<file path="src/rtl/demux_router_hs_pkg.sv">
// Shared constants and helpers for the demux router; latency/backpressure n/a.
package demux_router_hs_pkg;

    localparam int DEMUX_DATA_W_DEF = 32;
    localparam int DEMUX_N_OUT_DEF  = 32;
    localparam int DEMUX_DROP_CNT_W = 8;

    function automatic logic [DEMUX_DROP_CNT_W-1:0] sat_inc(input logic [DEMUX_DROP_CNT_W-1:0] v);
        return (v == '1) ? v : v + 1'b1;
    endfunction

endpackage

</file>
<file path="src/rtl/demux_router_hs_out_slot.sv">
// One-entry output slot (valid + data register), 1-cycle load-to-valid latency.
// Free when empty or draining this cycle, so a full slot can refill with no bubble.
module demux_router_hs_out_slot #(
    parameter int DATA_W = 32
) (
    input  logic              clk,
    input  logic              rst,
    input  logic              load_i,
    input  logic [DATA_W-1:0] load_dat_i,
    input  logic              drain_i,
    output logic              vld_o,
    output logic [DATA_W-1:0] dat_o,
    output logic              free_o
);

    logic              vld_q, vld_d;
    logic [DATA_W-1:0] dat_q, dat_d;

    always_comb begin
        vld_d = vld_q;
        dat_d = dat_q;
        if (load_i) begin
            vld_d = 1'b1;
            dat_d = load_dat_i;
        end else if (vld_q && drain_i) begin
            // data keeps its last value after a drain
            vld_d = 1'b0;
        end
    end

    always_ff @(posedge clk or posedge rst) begin
        if (rst) begin
            vld_q <= 1'b0;
            dat_q <= '0;
        end else begin
            vld_q <= vld_d;
            dat_q <= dat_d;
        end
    end

    assign vld_o  = vld_q;
    assign dat_o  = dat_q;
    assign free_o = !vld_q || drain_i;

endmodule

</file>
<file path="src/rtl/demux_router_hs.sv">
// Registered 1-to-N demux with broadcast and out-of-range drop; 1-cycle latency.
// in_ready follows the addressed slot (all slots for broadcast); bad selects always accepted.
module demux_router_hs
    import demux_router_hs_pkg::*;
#(
    parameter int DATA_W = DEMUX_DATA_W_DEF,
    parameter int N_OUT  = DEMUX_N_OUT_DEF,
    parameter int SEL_W  = $clog2(N_OUT)
) (
    input  logic                        clk,
    input  logic                        rst,
    input  logic                        in_valid,
    output logic                        in_ready,
    input  logic [DATA_W-1:0]           in_data,
    input  logic [SEL_W-1:0]            in_sel,
    input  logic                        in_bcast,
    output logic [N_OUT-1:0]            out_valid,
    input  logic [N_OUT-1:0]            out_ready,
    output logic [N_OUT*DATA_W-1:0]     out_data,
    output logic                        err_sel,
    output logic [DEMUX_DROP_CNT_W-1:0] drop_cnt
);

    logic [N_OUT-1:0] slot_free;
    logic [N_OUT-1:0] sel_hit;
    logic [N_OUT-1:0] slot_load;
    logic             sel_free;
    logic             sel_in_range;
    logic             xfer;
    logic             drop;

    logic                        err_q, err_d;
    logic [DEMUX_DROP_CNT_W-1:0] cnt_q, cnt_d;

    // Decoding by equality keeps non-power-of-two N_OUT from indexing past the array.
    always_comb begin
        sel_hit  = '0;
        sel_free = 1'b0;
        for (int k = 0; k < N_OUT; k++) begin
            if (in_sel == SEL_W'(k)) begin
                sel_hit[k] = 1'b1;
                sel_free   = slot_free[k];
            end
        end
    end

    assign sel_in_range = |sel_hit;

    always_comb begin
        in_ready = 1'b1;
        if (in_bcast) begin
            in_ready = &slot_free;
        end else if (sel_in_range) begin
            in_ready = sel_free;
        end
    end

    assign xfer      = in_valid && in_ready;
    assign slot_load = xfer ? (in_bcast ? {N_OUT{1'b1}} : sel_hit) : '0;
    assign drop      = xfer && !in_bcast && !sel_in_range;

    always_comb begin
        err_d = err_q;
        cnt_d = cnt_q;
        if (drop) begin
            err_d = 1'b1;
            cnt_d = sat_inc(cnt_q);
        end
    end

    always_ff @(posedge clk or posedge rst) begin
        if (rst) begin
            err_q <= 1'b0;
            cnt_q <= '0;
        end else begin
            err_q <= err_d;
            cnt_q <= cnt_d;
        end
    end

    assign err_sel  = err_q;
    assign drop_cnt = cnt_q;

    for (genvar g = 0; g < N_OUT; g++) begin : g_slot
        demux_router_hs_out_slot #(
            .DATA_W(DATA_W)
        ) u_slot (
            .clk       (clk),
            .rst       (rst),
            .load_i    (slot_load[g]),
            .load_dat_i(in_data),
            .drain_i   (out_ready[g]),
            .vld_o     (out_valid[g]),
            .dat_o     (out_data[g*DATA_W +: DATA_W]),
            .free_o    (slot_free[g])
        );
    end

endmodule

</file>
<file path="config.mk">
export PLATFORM = asap7
export DESIGN_NAME = demux_router_hs
export DESIGN_NICKNAME = d
export VERILOG_FILES = /design/src/rtl/demux_router_hs_pkg.sv /design/src/rtl/demux_router_hs_out_slot.sv /design/src/rtl/demux_router_hs.sv
export SDC_FILE = /design/constraint.sdc
export NUM_CORES = 2
export LEC_CHECK = 0
export BUFFER_PORTS_ARGS = -buffer_cell BUFx2_ASAP7_75t_R
export CAP_MARGIN = 20
export CORE_ASPECT_RATIO = 0.7
export CORE_MARGIN = 2.5
export CORE_UTILIZATION = 55
export CORNER = TC
export CTS_CLUSTER_DIAMETER = 25
export DETAILED_ROUTE_END_ITERATION = 8
export PLACE_DENSITY_LB_ADDON = 0.1
export SYNTH_ARGS = -nofsm -noshare
export SYNTH_HDL_FRONTEND = slang
export SYNTH_SLANG_ARGS = --single-unit
</file>
<file path="constraint.sdc">
# times in ps, capacitances in fF
create_clock -name clk -period 4730 [get_ports clk]
set_clock_uncertainty 20 [all_clocks]
set_input_delay 236.5 -clock clk [delete_from_list [all_inputs] [get_ports clk]]
set_output_delay 236.5 -clock clk [all_outputs]
set_load 2 [all_outputs]
</file>
<file path="asap7_excerpts/config.mk">
# Excerpt of asap7/config.mk
# The design's config.mk overrides what is set with ?=.
export DONT_USE_CELLS          = *x1p*_ASAP7* *xp*_ASAP7*
export DONT_USE_CELLS          += SDF* ICG*
export IO_PLACER_H             ?= M4
export IO_PLACER_V             ?= M5
export PLACE_DENSITY ?= 0.60
export MIN_ROUTING_LAYER       ?= M2
export MIN_CLK_ROUTING_LAYER   ?= M4
export MAX_ROUTING_LAYER       ?= M7
</file>
<file path="asap7_excerpts/tech.lef">
# Excerpt of asap7/lef/asap7_tech_1x_201209.lef
LAYER M1
  TYPE ROUTING ;
  DIRECTION VERTICAL ;
  PITCH 0.036 ;
  WIDTH 0.018 ;
END M1
LAYER M2
  TYPE ROUTING ;
  DIRECTION HORIZONTAL ;
  WIDTH 0.018 ;
  PITCH 0.045 0.036 ;
END M2
LAYER M3
  TYPE ROUTING ;
  DIRECTION VERTICAL ;
  PITCH 0.036 ;
  WIDTH 0.018 ;
END M3
LAYER M4
  TYPE ROUTING ;
  DIRECTION HORIZONTAL ;
  PITCH 0.048 ;
  WIDTH 0.024 ;
END M4
LAYER M5
  TYPE ROUTING ;
  DIRECTION VERTICAL ;
  PITCH 0.048 ;
  WIDTH 0.024 ;
END M5
LAYER M6
  TYPE ROUTING ;
  DIRECTION HORIZONTAL ;
  PITCH 0.064 ;
  WIDTH 0.032 ;
END M6
LAYER M7
  TYPE ROUTING ;
  DIRECTION VERTICAL ;
  PITCH 0.064 ;
  WIDTH 0.032 ;
  TYPE ROUTING ;
  DIRECTION VERTICAL ;
END M7
# Excerpt of asap7/lef/asap7sc7p5t_28_R_1x_220121a.lef
SITE asap7sc7p5t
  CLASS CORE ;
  SIZE 0.054 BY 0.270 ;
END asap7sc7p5t
</file>
<file path="asap7_excerpts/setRC.tcl">
# Excerpt of asap7/setRC.tcl
# Resistance in kohm and capacitance in fF, per um of wire. Final timing uses extracted values instead.
set_layer_rc -layer M2 -resistance 4.62311E-02 -capacitance 1.84542E-01
set_layer_rc -layer M3 -resistance 3.63251E-02 -capacitance 1.53955E-01
set_layer_rc -layer M4 -resistance 2.03083E-02 -capacitance 1.89434E-01
set_layer_rc -layer M5 -resistance 1.93005E-02 -capacitance 1.71593E-01
set_layer_rc -layer M6 -resistance 1.18619E-02 -capacitance 1.76146E-01
set_layer_rc -layer M7 -resistance 1.25311E-02 -capacitance 1.47030E-01
set_wire_rc -signal -resistance 3.23151E-02 -capacitance 1.73323E-01
set_wire_rc -clock -resistance 5.13971E-02 -capacitance 1.44549E-01
</file>
<file path="asap7_excerpts/cells.lib">
/* An excerpt, not the whole library; the values are those that the flow read. It holds, for a
   selection of cell families, the type with the most instances after synthesis. Some cells of the
   worst setup path after synthesis are included. Some of that path's arcs have their delay table,
   in full. Of an arc's conditions, only those that set its delay on the path are kept. Units and
   nominal conditions, the same in each file, are given once. Other cells, attributes and tables are
   omitted. */
/* asap7/lib/NLDM/asap7sc7p5t_AO_RVT_TT_nldm_211120.lib.gz */
library (asap7sc7p5t_AO_RVT_TT_nldm_211120) {
  delay_model : table_lookup;
  capacitive_load_unit (1,ff);
  leakage_power_unit : "1pW";
  time_unit : "1ps";
  voltage_unit : "1V";
  nom_temperature : 25;
  nom_voltage : 0.7;
  operating_conditions (PVT_0P7V_25C) {
    process : 1;
    temperature : 25;
    voltage : 0.7;
  }
  lu_table_template (delay_template_7x7_x1) {
    variable_1 : input_net_transition;
    variable_2 : total_output_net_capacitance;
  }
  cell (AO32x1_ASAP7_75t_R) {
    area : 0.11664;
    pin (Y) {
      direction : output;
      function : "(A1 * A2 * A3) + (B1 * B2)";
      timing () {
        related_pin : "A2";
        timing_sense : positive_unate;
        timing_type : combinational;
        when : "(A1 * A3 * B1 * !B2)";
        cell_fall (delay_template_7x7_x1) {
          index_1 ("5, 10, 20, 40, 80, 160, 320");
          index_2 ("0.72, 1.44, 2.88, 5.76, 11.52, 23.04, 46.08");
          values ( \
            "27.9101, 31.3193, 37.0162, 47.084, 66.0722, 103.543, 178.255", \
            "29.265, 32.6726, 38.382, 48.4406, 67.4479, 104.912, 179.625", \
            "31.847, 35.2684, 40.9667, 51.0312, 70.0348, 107.504, 182.214", \
            "36.9044, 40.3343, 46.0531, 56.0601, 75.1261, 112.592, 187.307", \
            "44.726, 48.3124, 54.225, 64.4389, 83.5407, 121.023, 195.726", \
            "56.2879, 60.1572, 66.3762, 76.8244, 96.0623, 133.644, 208.389", \
            "73.5703, 77.9102, 84.6239, 95.5315, 115.037, 152.609, 227.491" \
          );
        }
      }
    }
    pin (A1) {
      direction : input;
      capacitance : 0.502399;
      rise_capacitance : 0.498511;
      fall_capacitance : 0.502399;
    }
    pin (A2) {
      direction : input;
      capacitance : 0.416872;
      rise_capacitance : 0.416872;
      fall_capacitance : 0.413182;
    }
    pin (A3) {
      direction : input;
      capacitance : 0.465327;
      rise_capacitance : 0.465327;
      fall_capacitance : 0.461051;
    }
    pin (B1) {
      direction : input;
      capacitance : 0.443051;
      rise_capacitance : 0.443051;
      fall_capacitance : 0.443037;
    }
    pin (B2) {
      direction : input;
      capacitance : 0.401133;
      rise_capacitance : 0.401133;
      fall_capacitance : 0.395474;
    }
  }
  cell (AOI21x1_ASAP7_75t_R) {
    area : 0.11664;
    leakage_power () {
      value : 126.959;
    }
    pin (Y) {
      direction : output;
      function : "(!A1 * !B) + (!A2 * !B)";
    }
    pin (A1) {
      direction : input;
      capacitance : 1.11252;
      rise_capacitance : 1.09883;
      fall_capacitance : 1.11252;
    }
    pin (A2) {
      direction : input;
      capacitance : 0.963289;
      rise_capacitance : 0.963289;
      fall_capacitance : 0.962465;
    }
    pin (B) {
      direction : input;
      capacitance : 1.13437;
      rise_capacitance : 1.13437;
      fall_capacitance : 1.1324;
    }
  }
}
/* asap7/lib/NLDM/asap7sc7p5t_INVBUF_RVT_TT_nldm_220122.lib.gz */
library (asap7sc7p5t_INVBUF_RVT_TT_nldm_211120) {
  cell (BUFx2_ASAP7_75t_R) {
    area : 0.0729;
    leakage_power () {
      value : 136.426;
    }
    pin (Y) {
      direction : output;
      function : "A";
    }
    pin (A) {
      direction : input;
      capacitance : 0.534279;
      rise_capacitance : 0.534279;
      fall_capacitance : 0.53423;
    }
  }
  cell (INVx1_ASAP7_75t_R) {
    area : 0.04374;
    leakage_power () {
      value : 51.1588;
    }
    pin (Y) {
      direction : output;
      function : "!A";
    }
    pin (A) {
      direction : input;
      capacitance : 0.619928;
      rise_capacitance : 0.619928;
      fall_capacitance : 0.619647;
    }
  }
}
/* asap7/lib/NLDM/asap7sc7p5t_SEQ_RVT_TT_nldm_220123.lib */
library (asap7sc7p5t_SEQ_RVT_TT_nldm_220123) {
  cell (DFFASRHQNx1_ASAP7_75t_R) {
    area : 0.37908;
    leakage_power () {
      value : 288.555;
    }
    pin (QN) {
      direction : output;
      function : "IQN";
    }
    pin (CLK) {
      direction : input;
      capacitance : 0.462899;
      rise_capacitance : 0.462899;
      fall_capacitance : 0.461096;
    }
    pin (D) {
      direction : input;
      capacitance : 0.561679;
      rise_capacitance : 0.561679;
      fall_capacitance : 0.558755;
    }
    pin (RESETN) {
      direction : input;
      capacitance : 0.73979;
      rise_capacitance : 0.73979;
      fall_capacitance : 0.737324;
    }
    pin (SETN) {
      direction : input;
      capacitance : 1.07945;
      rise_capacitance : 1.07724;
      fall_capacitance : 1.07945;
    }
    ff (IQN,IQNN) {
      clear : "!SETN";
      clocked_on : "CLK";
      next_state : "!D";
      preset : "!RESETN";
    }
  }
}
/* asap7/lib/NLDM/asap7sc7p5t_SIMPLE_RVT_TT_nldm_211120.lib.gz */
library (asap7sc7p5t_SIMPLE_RVT_TT_nldm_211120) {
  lu_table_template (delay_template_7x7_x1) {
    variable_1 : input_net_transition;
    variable_2 : total_output_net_capacitance;
  }
  cell (NAND2x1_ASAP7_75t_R) {
    area : 0.08748;
    pin (Y) {
      direction : output;
      function : "(!A) + (!B)";
      timing () {
        related_pin : "B";
        timing_sense : negative_unate;
        timing_type : combinational;
        cell_fall (delay_template_7x7_x1) {
          index_1 ("5, 10, 20, 40, 80, 160, 320");
          index_2 ("0.72, 1.44, 2.88, 5.76, 11.52, 23.04, 46.08");
          values ( \
            "6.5223, 8.65977, 12.8212, 21.0656, 37.5115, 70.413, 136.198", \
            "8.14373, 10.2745, 14.4145, 22.6994, 39.1016, 72.107, 137.834", \
            "10.2158, 13.1088, 17.7457, 25.9856, 42.3784, 75.3163, 141.036", \
            "12.9037, 16.8992, 23.1671, 32.7547, 49.335, 82.1571, 147.899", \
            "15.9811, 21.3879, 30.0204, 43.0511, 62.8081, 95.4389, 161.352", \
            "19.2702, 26.6206, 38.4652, 56.308, 82.4591, 122.475, 188.335", \
            "21.6028, 31.7518, 47.6553, 72.2157, 108.6, 161.703, 241.635" \
          );
        }
      }
    }
    pin (A) {
      direction : input;
      capacitance : 0.990183;
      rise_capacitance : 0.990183;
      fall_capacitance : 0.953971;
    }
    pin (B) {
      direction : input;
      capacitance : 0.990331;
      rise_capacitance : 0.988843;
      fall_capacitance : 0.990331;
    }
  }
  cell (OR5x1_ASAP7_75t_R) {
    area : 0.11664;
    pin (Y) {
      direction : output;
      function : "(A) + (B) + (C) + (D) + (E)";
      timing () {
        related_pin : "B";
        timing_sense : positive_unate;
        timing_type : combinational;
        cell_fall (delay_template_7x7_x1) {
          index_1 ("5, 10, 20, 40, 80, 160, 320");
          index_2 ("0.72, 1.44, 2.88, 5.76, 11.52, 23.04, 46.08");
          values ( \
            "40.2912, 44.8073, 52.0783, 63.9474, 84.4972, 122.653, 197.505", \
            "41.3453, 45.8883, 53.1285, 65.0112, 85.5596, 123.711, 198.561", \
            "43.4673, 48.015, 55.2629, 67.1346, 87.6673, 125.863, 200.691", \
            "47.8563, 52.3407, 59.5825, 71.4489, 92.0036, 130.148, 205.004", \
            "55.5851, 60.2643, 67.7799, 79.8665, 100.514, 138.732, 213.563", \
            "67.1004, 71.9537, 79.4567, 91.8224, 112.855, 151.625, 226.544", \
            "84.306, 89.5504, 97.5761, 110.228, 131.456, 170.203, 245.729" \
          );
        }
      }
    }
    pin (A) {
      direction : input;
      capacitance : 0.516661;
      rise_capacitance : 0.516661;
      fall_capacitance : 0.515297;
    }
    pin (B) {
      direction : input;
      capacitance : 0.469667;
      rise_capacitance : 0.458156;
      fall_capacitance : 0.469667;
    }
    pin (C) {
      direction : input;
      capacitance : 0.468006;
      rise_capacitance : 0.456165;
      fall_capacitance : 0.468006;
    }
    pin (D) {
      direction : input;
      capacitance : 0.468636;
      rise_capacitance : 0.457041;
      fall_capacitance : 0.468636;
    }
    pin (E) {
      direction : input;
      capacitance : 0.505944;
      rise_capacitance : 0.493509;
      fall_capacitance : 0.505944;
    }
  }
}
</file>
* Cells and area after synthesis, for the excerpt's cell types
Cells by type:
- INVx1 | number 1067, total area 46.671 um^2
- DFFASRHQNx1 | number 1056, total area 400.308 um^2
- AOI21x1 | number 1055, total area 123.055 um^2
- BUFx2 | number 375, total area 27.338 um^2
- NAND2x1 | number 19, total area 1.662 um^2
- AO32x1 | number 7, total area 0.816 um^2
- OR5x1 | number 3, total area 0.350 um^2
- types not in the excerpt (27) | number 1502, total area 229.110 um^2
- all cells | number 5084, total area 829.310 um^2

* Slew, load and delay along the worst setup path after synthesis
No wires, ideal clock.
Start of the path: path type input to output, arrival at the input port 236.5 ps
Arcs:
- BUFx6f | pins A -> Y, transitions rise -> rise, input slew 0.0 ps, load 9.76 fF, arc delay 18.3 ps, arrival at the output 254.8 ps
- INVx3 | pins A -> Y, transitions rise -> fall, input slew 18.6 ps, load 3.15 fF, arc delay 11.0 ps, arrival at the output 265.8 ps
- AND2x4 | pins B -> Y, transitions fall -> fall, input slew 11.8 ps, load 2.09 fF, arc delay 19.8 ps, arrival at the output 285.6 ps
- BUFx6f | pins A -> Y, transitions fall -> fall, input slew 8.5 ps, load 8.80 fF, arc delay 21.4 ps, arrival at the output 306.9 ps
- AO32x1 | pins A2 -> Y, transitions fall -> fall, input slew 14.7 ps, load 0.47 fF, arc delay 29.3 ps, arrival at the output 336.2 ps
- OR5x1 | pins B -> Y, transitions fall -> fall, input slew 10.5 ps, load 2.40 fF, arc delay 50.8 ps, arrival at the output 387.1 ps
- NOR3x2 | pins C -> Y, transitions fall -> rise, input slew 28.2 ps, load 3.27 fF, arc delay 21.3 ps, arrival at the output 408.3 ps
- BUFx6f | pins A -> Y, transitions rise -> rise, input slew 26.9 ps, load 7.47 fF, arc delay 25.1 ps, arrival at the output 433.5 ps
- BUFx12f | pins A -> Y, transitions rise -> rise, input slew 15.6 ps, load 11.15 fF, arc delay 21.2 ps, arrival at the output 454.7 ps
- BUFx12f | pins A -> Y, transitions rise -> rise, input slew 13.8 ps, load 10.14 fF, arc delay 20.1 ps, arrival at the output 474.8 ps
- AO21x1 | pins A2 -> Y, transitions rise -> rise, input slew 12.9 ps, load 0.99 fF, arc delay 20.4 ps, arrival at the output 495.2 ps
- NAND2x1 | pins B -> Y, transitions rise -> fall, input slew 13.7 ps, load 2.00 fF, arc delay 13.0 ps, arrival at the output 508.2 ps
End of the path: data arrival time 508.2 ps, required time 4473.5 ps, path slack 3965.3 ps

==> summary by stage <==
Route
The vias per cell is 8.66. For this block, the initial DRC count from the detailed router was 1694. Before antenna repair, the detailed router went through 5 iterations. The routed wirelength normalized by instance count is 3.98 µm. The wire length the detailed router placed on M2 is 8000 µm. The length of routed M4 wiring is 4500 µm. Across all layers, the routed design uses 61517 vias. The routed length on M3 is 13800 µm. The wire length reported by the detailed router is 28200 µm. The count of nets left with antenna violations once routing finished came out at 0. For this run, design rule violations remaining after detail routing come to 0.

CTS
The number of buffers created by CTS is 54. The number of gates resized after CTS is 0. The total setup buffers inserted after CTS is 0.

The number of H-tree levels is 2. For the worst-skew pair, the clock arrives at the later sink with an insertion delay of 98 ps. The TritonCTS clock tree is done. The number of buffers on the longest clock path is 3.

Clock-pin slew was measured on the worst setup and hold paths at 16 ps. The hold buffer count at cts is 0. Counting every sink on the clock net gives 1056. The clock tree root driver cell is BUFx16f.

Power
The worst-case IR drop observed on VDD is 0.000478 V. For this design the static power due to leakage is 568 nW. The total power density per cell area is 1120 nW/µm².

Job
The count of maximum capacitance violations is 0.

Synth
The summed instance area of the synthesized netlist is 829 µm². By area the synthesized netlist is led by DFFASRHQNx1 48%, AOI211x1 22%, AOI21x1 15%. Synthesis inferred 1056 register bits.

Averaged over all synthesized cells, the footprint is 0.163 µm². The most used flip-flop cell after synthesis is DFFASRHQNx1. The area share of the largest cell type after synthesis is 48.3%.

The number of distinct library cells after synthesis is 34. The number of synthesis warnings is 1. Summing the sequential cell areas from Yosys gives 48.3% of the chip area. The fraction of registers with async set or reset after synthesis is 100%. The biggest area consumer among synthesized cells is DFFASRHQNx1. The post-synthesis instance total is 5084.

GRT
The via count of the first global-routing pass is 51270. The largest net degree at the start of global routing is 206. The total grt overflow is 0. The global-route wire length before repair is 38500 µm.

The total global routing track utilization is 16.8%.

Setup path
The startpoint of the most critical setup path is in_sel[0]. The largest fanout on the critical path is 114. The worst setup path is of the primary input to register kind. Data on the critical path is required at its endpoint by 4775 ps. The worst setup path is captured at a register.

The worst reg-to-reg setup slack is 3678 ps. The worst setup path is launched from a primary input. Data arrives at the worst endpoint at 1215 ps. The startpoint identified for the worst register-to-register timing path is g_slot[17].u_slot.vld_o.

Cells and area
Registers take 400 µm². The share of final-layout standard cells stronger than drive strength 1 is 20.6%. The final standard cell area without fillers is 951 µm².

The number of antenna diodes in the final layout is 0. The filler cell count in the final layout is 7967. The growth of design area from synthesis to finish is 14.6%. The net count reported at finish is 6834.

Excluding fillers, the count of instances in the completed layout stands at 7101. The area occupied by multi-input gates is 322 µm².

Timing
The number of max-slew violations in the final report was 209. The measured slew at the worst slew-check pin is 442 ps. The top achievable clock speed is 0.855 GHz. Setup repair after global routing left no endpoint under its margin. In this run the tightest slew margin relative to its limit is -38.2%. The total negative slack for setup checks is 0 ps.

Subtracting the final worst setup slack from the clock period gives 1170 ps. Setup violations remaining at the end of the flow were counted as 0. The final count of hold timing violations is 0. Of the available clock period, the critical path in the final layout requires 24.7%.

Die
The count of standard-cell rows is 119. The die is 37.5 µm tall. For this design the top-level I/O count stands at 1139. The horizontal die dimension is 51.4 µm. The die covers 1930 µm².

The initial utilization of the core area, before any placement, comes to 55.7%. The core region is 1490 µm².

Place
In this run, placement finished with an instance count of 6996. In this run the cell area measured after placement is 918 µm². The final RePlAce weighted congestion is 0.603.

Input and output buffers added on the ports amount to 1129. The detailed-placement wirelength estimate is 19400 µm.

Run status
The checks that failed: slew limit. The flow ran to the end, but the final reports show violations.

Min path
The worst hold path startpoint is g_slot[23].u_slot.dat_o[10]. The path class of the lowest-slack min-delay path is register to register.
## cell usage after synthesis, drive strengths merged, types with 2 or more instances
| master | number |
|---|---|
| OR3 | 39 |
| AO33 | 4 |
| NAND2 | 19 |
| INV | 1072 |
| AOI211 | 1025 |
| BUF | 682 |
| OR5 | 3 |
| NOR2 | 21 |
| OR4 | 5 |
| AND3 | 10 |
| OAI21 | 20 |
| OA211 | 5 |
| OR2 | 11 |
| AO32 | 7 |
| DFFASRHQN | 1056 |
| AND2 | 3 |
| OAI22 | 4 |
| AND4 | 3 |
| AO21 | 33 |
| OA21 | 2 |
| AOI21 | 1055 |
## cells by family (layout without fill, tap and decap cells)
family	Yosys count	count (layout)	synth area share (%)
simple gates	115	115	1.28
buf+inv	1754	2410	13.0
flops	1056	1056	48.3
other cells	2	1065	0.0105
compound gates	2157	2157	37.5
## report_power, final
group | internal [mW] | switching, mW | leakage, nW
logic | 0.136 | 0.237 | 320
registers | 0.386 | 0.0768 | 201
clock network | 0.136 | 0.0964 | 47.2
total | 0.658 | 0.411 | 568
## path summary, 6_finish.rpt
path / endpoint / depth (start not counted)
min reg2reg: g_slot[23].u_slot.dat_o[10] / 1
max: g_slot[21].u_slot.dat_o[21] / 14
max in group asynchronous: g_slot[12].u_slot.dat_o[3] / 5
min in group asynchronous: g_slot[22].u_slot.dat_o[6] / 2
min: g_slot[23].u_slot.dat_o[10] / 1
max reg2reg: g_slot[21].u_slot.dat_o[21] / 12
## layout make-up
cell class	instances	share of cell area [%]
multi-input cells	2272	33.9
well taps	298	0.914
clock buffers	87	3.04
tie cells	1065	4.90
clock inverters	11	0.121
inverters	1072	4.95
flip-flops and latches	1056	42.1
repair buffers	1240	10.1
## metrics by stage
step	hold WS (ps)	setup WS, ps	total power [mW]	utilization (%)
2_1_floorplan	36.2	1505	0.706	-
4_1_cts	38.0	3660	1.07	63.7
3_5_place_dp	38.3	3560	0.842	61.6
5_1_grt	38.6	3593	1.10	63.9
6_report	37.4	3560	1.07	63.9
3_3_place_gp	38.0	3582	0.838	61.6
## worst max-delay path: stages
cell	delay, ps
BUFx2	22
INVx2	14
AND3x1	43
AO32x1	44
AO32x1	33
AOI211x1	23
BUFx10	36
BUFx10	74
BUFx6f	72
BUFx6f	83
BUFx3	111
BUFx3	122
AOI211x1	46
AOI21x1	22
## sequential cells by signal, indices dropped and copies added (netlist names)
signal / cells
g_slot.u_slot.vld_o: 32
g_slot.u_slot.dat_o: 1024
## cells in the final DEF (no fill, tap or decap), drive strengths merged, types with 3 or more instances in the layout
cell,instances
AO32,7
OR5,3
AO21,33
DFFASRHQN,1056
AND4,3
NOR2,21
OR4,5
AND3,10
OR3,39
OAI21,20
OAI22,4
NAND2,19
OR2,11
TIELO,9
AOI211,1025
BUF,1327
OA211,5
INV,1082
AOI21,1055
TIEHI,1056
AO33,4
AND2,3
## per-layer routing
metal	track usage (%)	part of all wire, %	vias up
M1	-	-	19119
M2	34.1	28	35339
M3	34.5	49	5911
M4	7.83	16	1136
M5	6.00	6.8	12
M6	0	0.0035	0
M7	0	0	-
(Power assumes the default switching activity.)
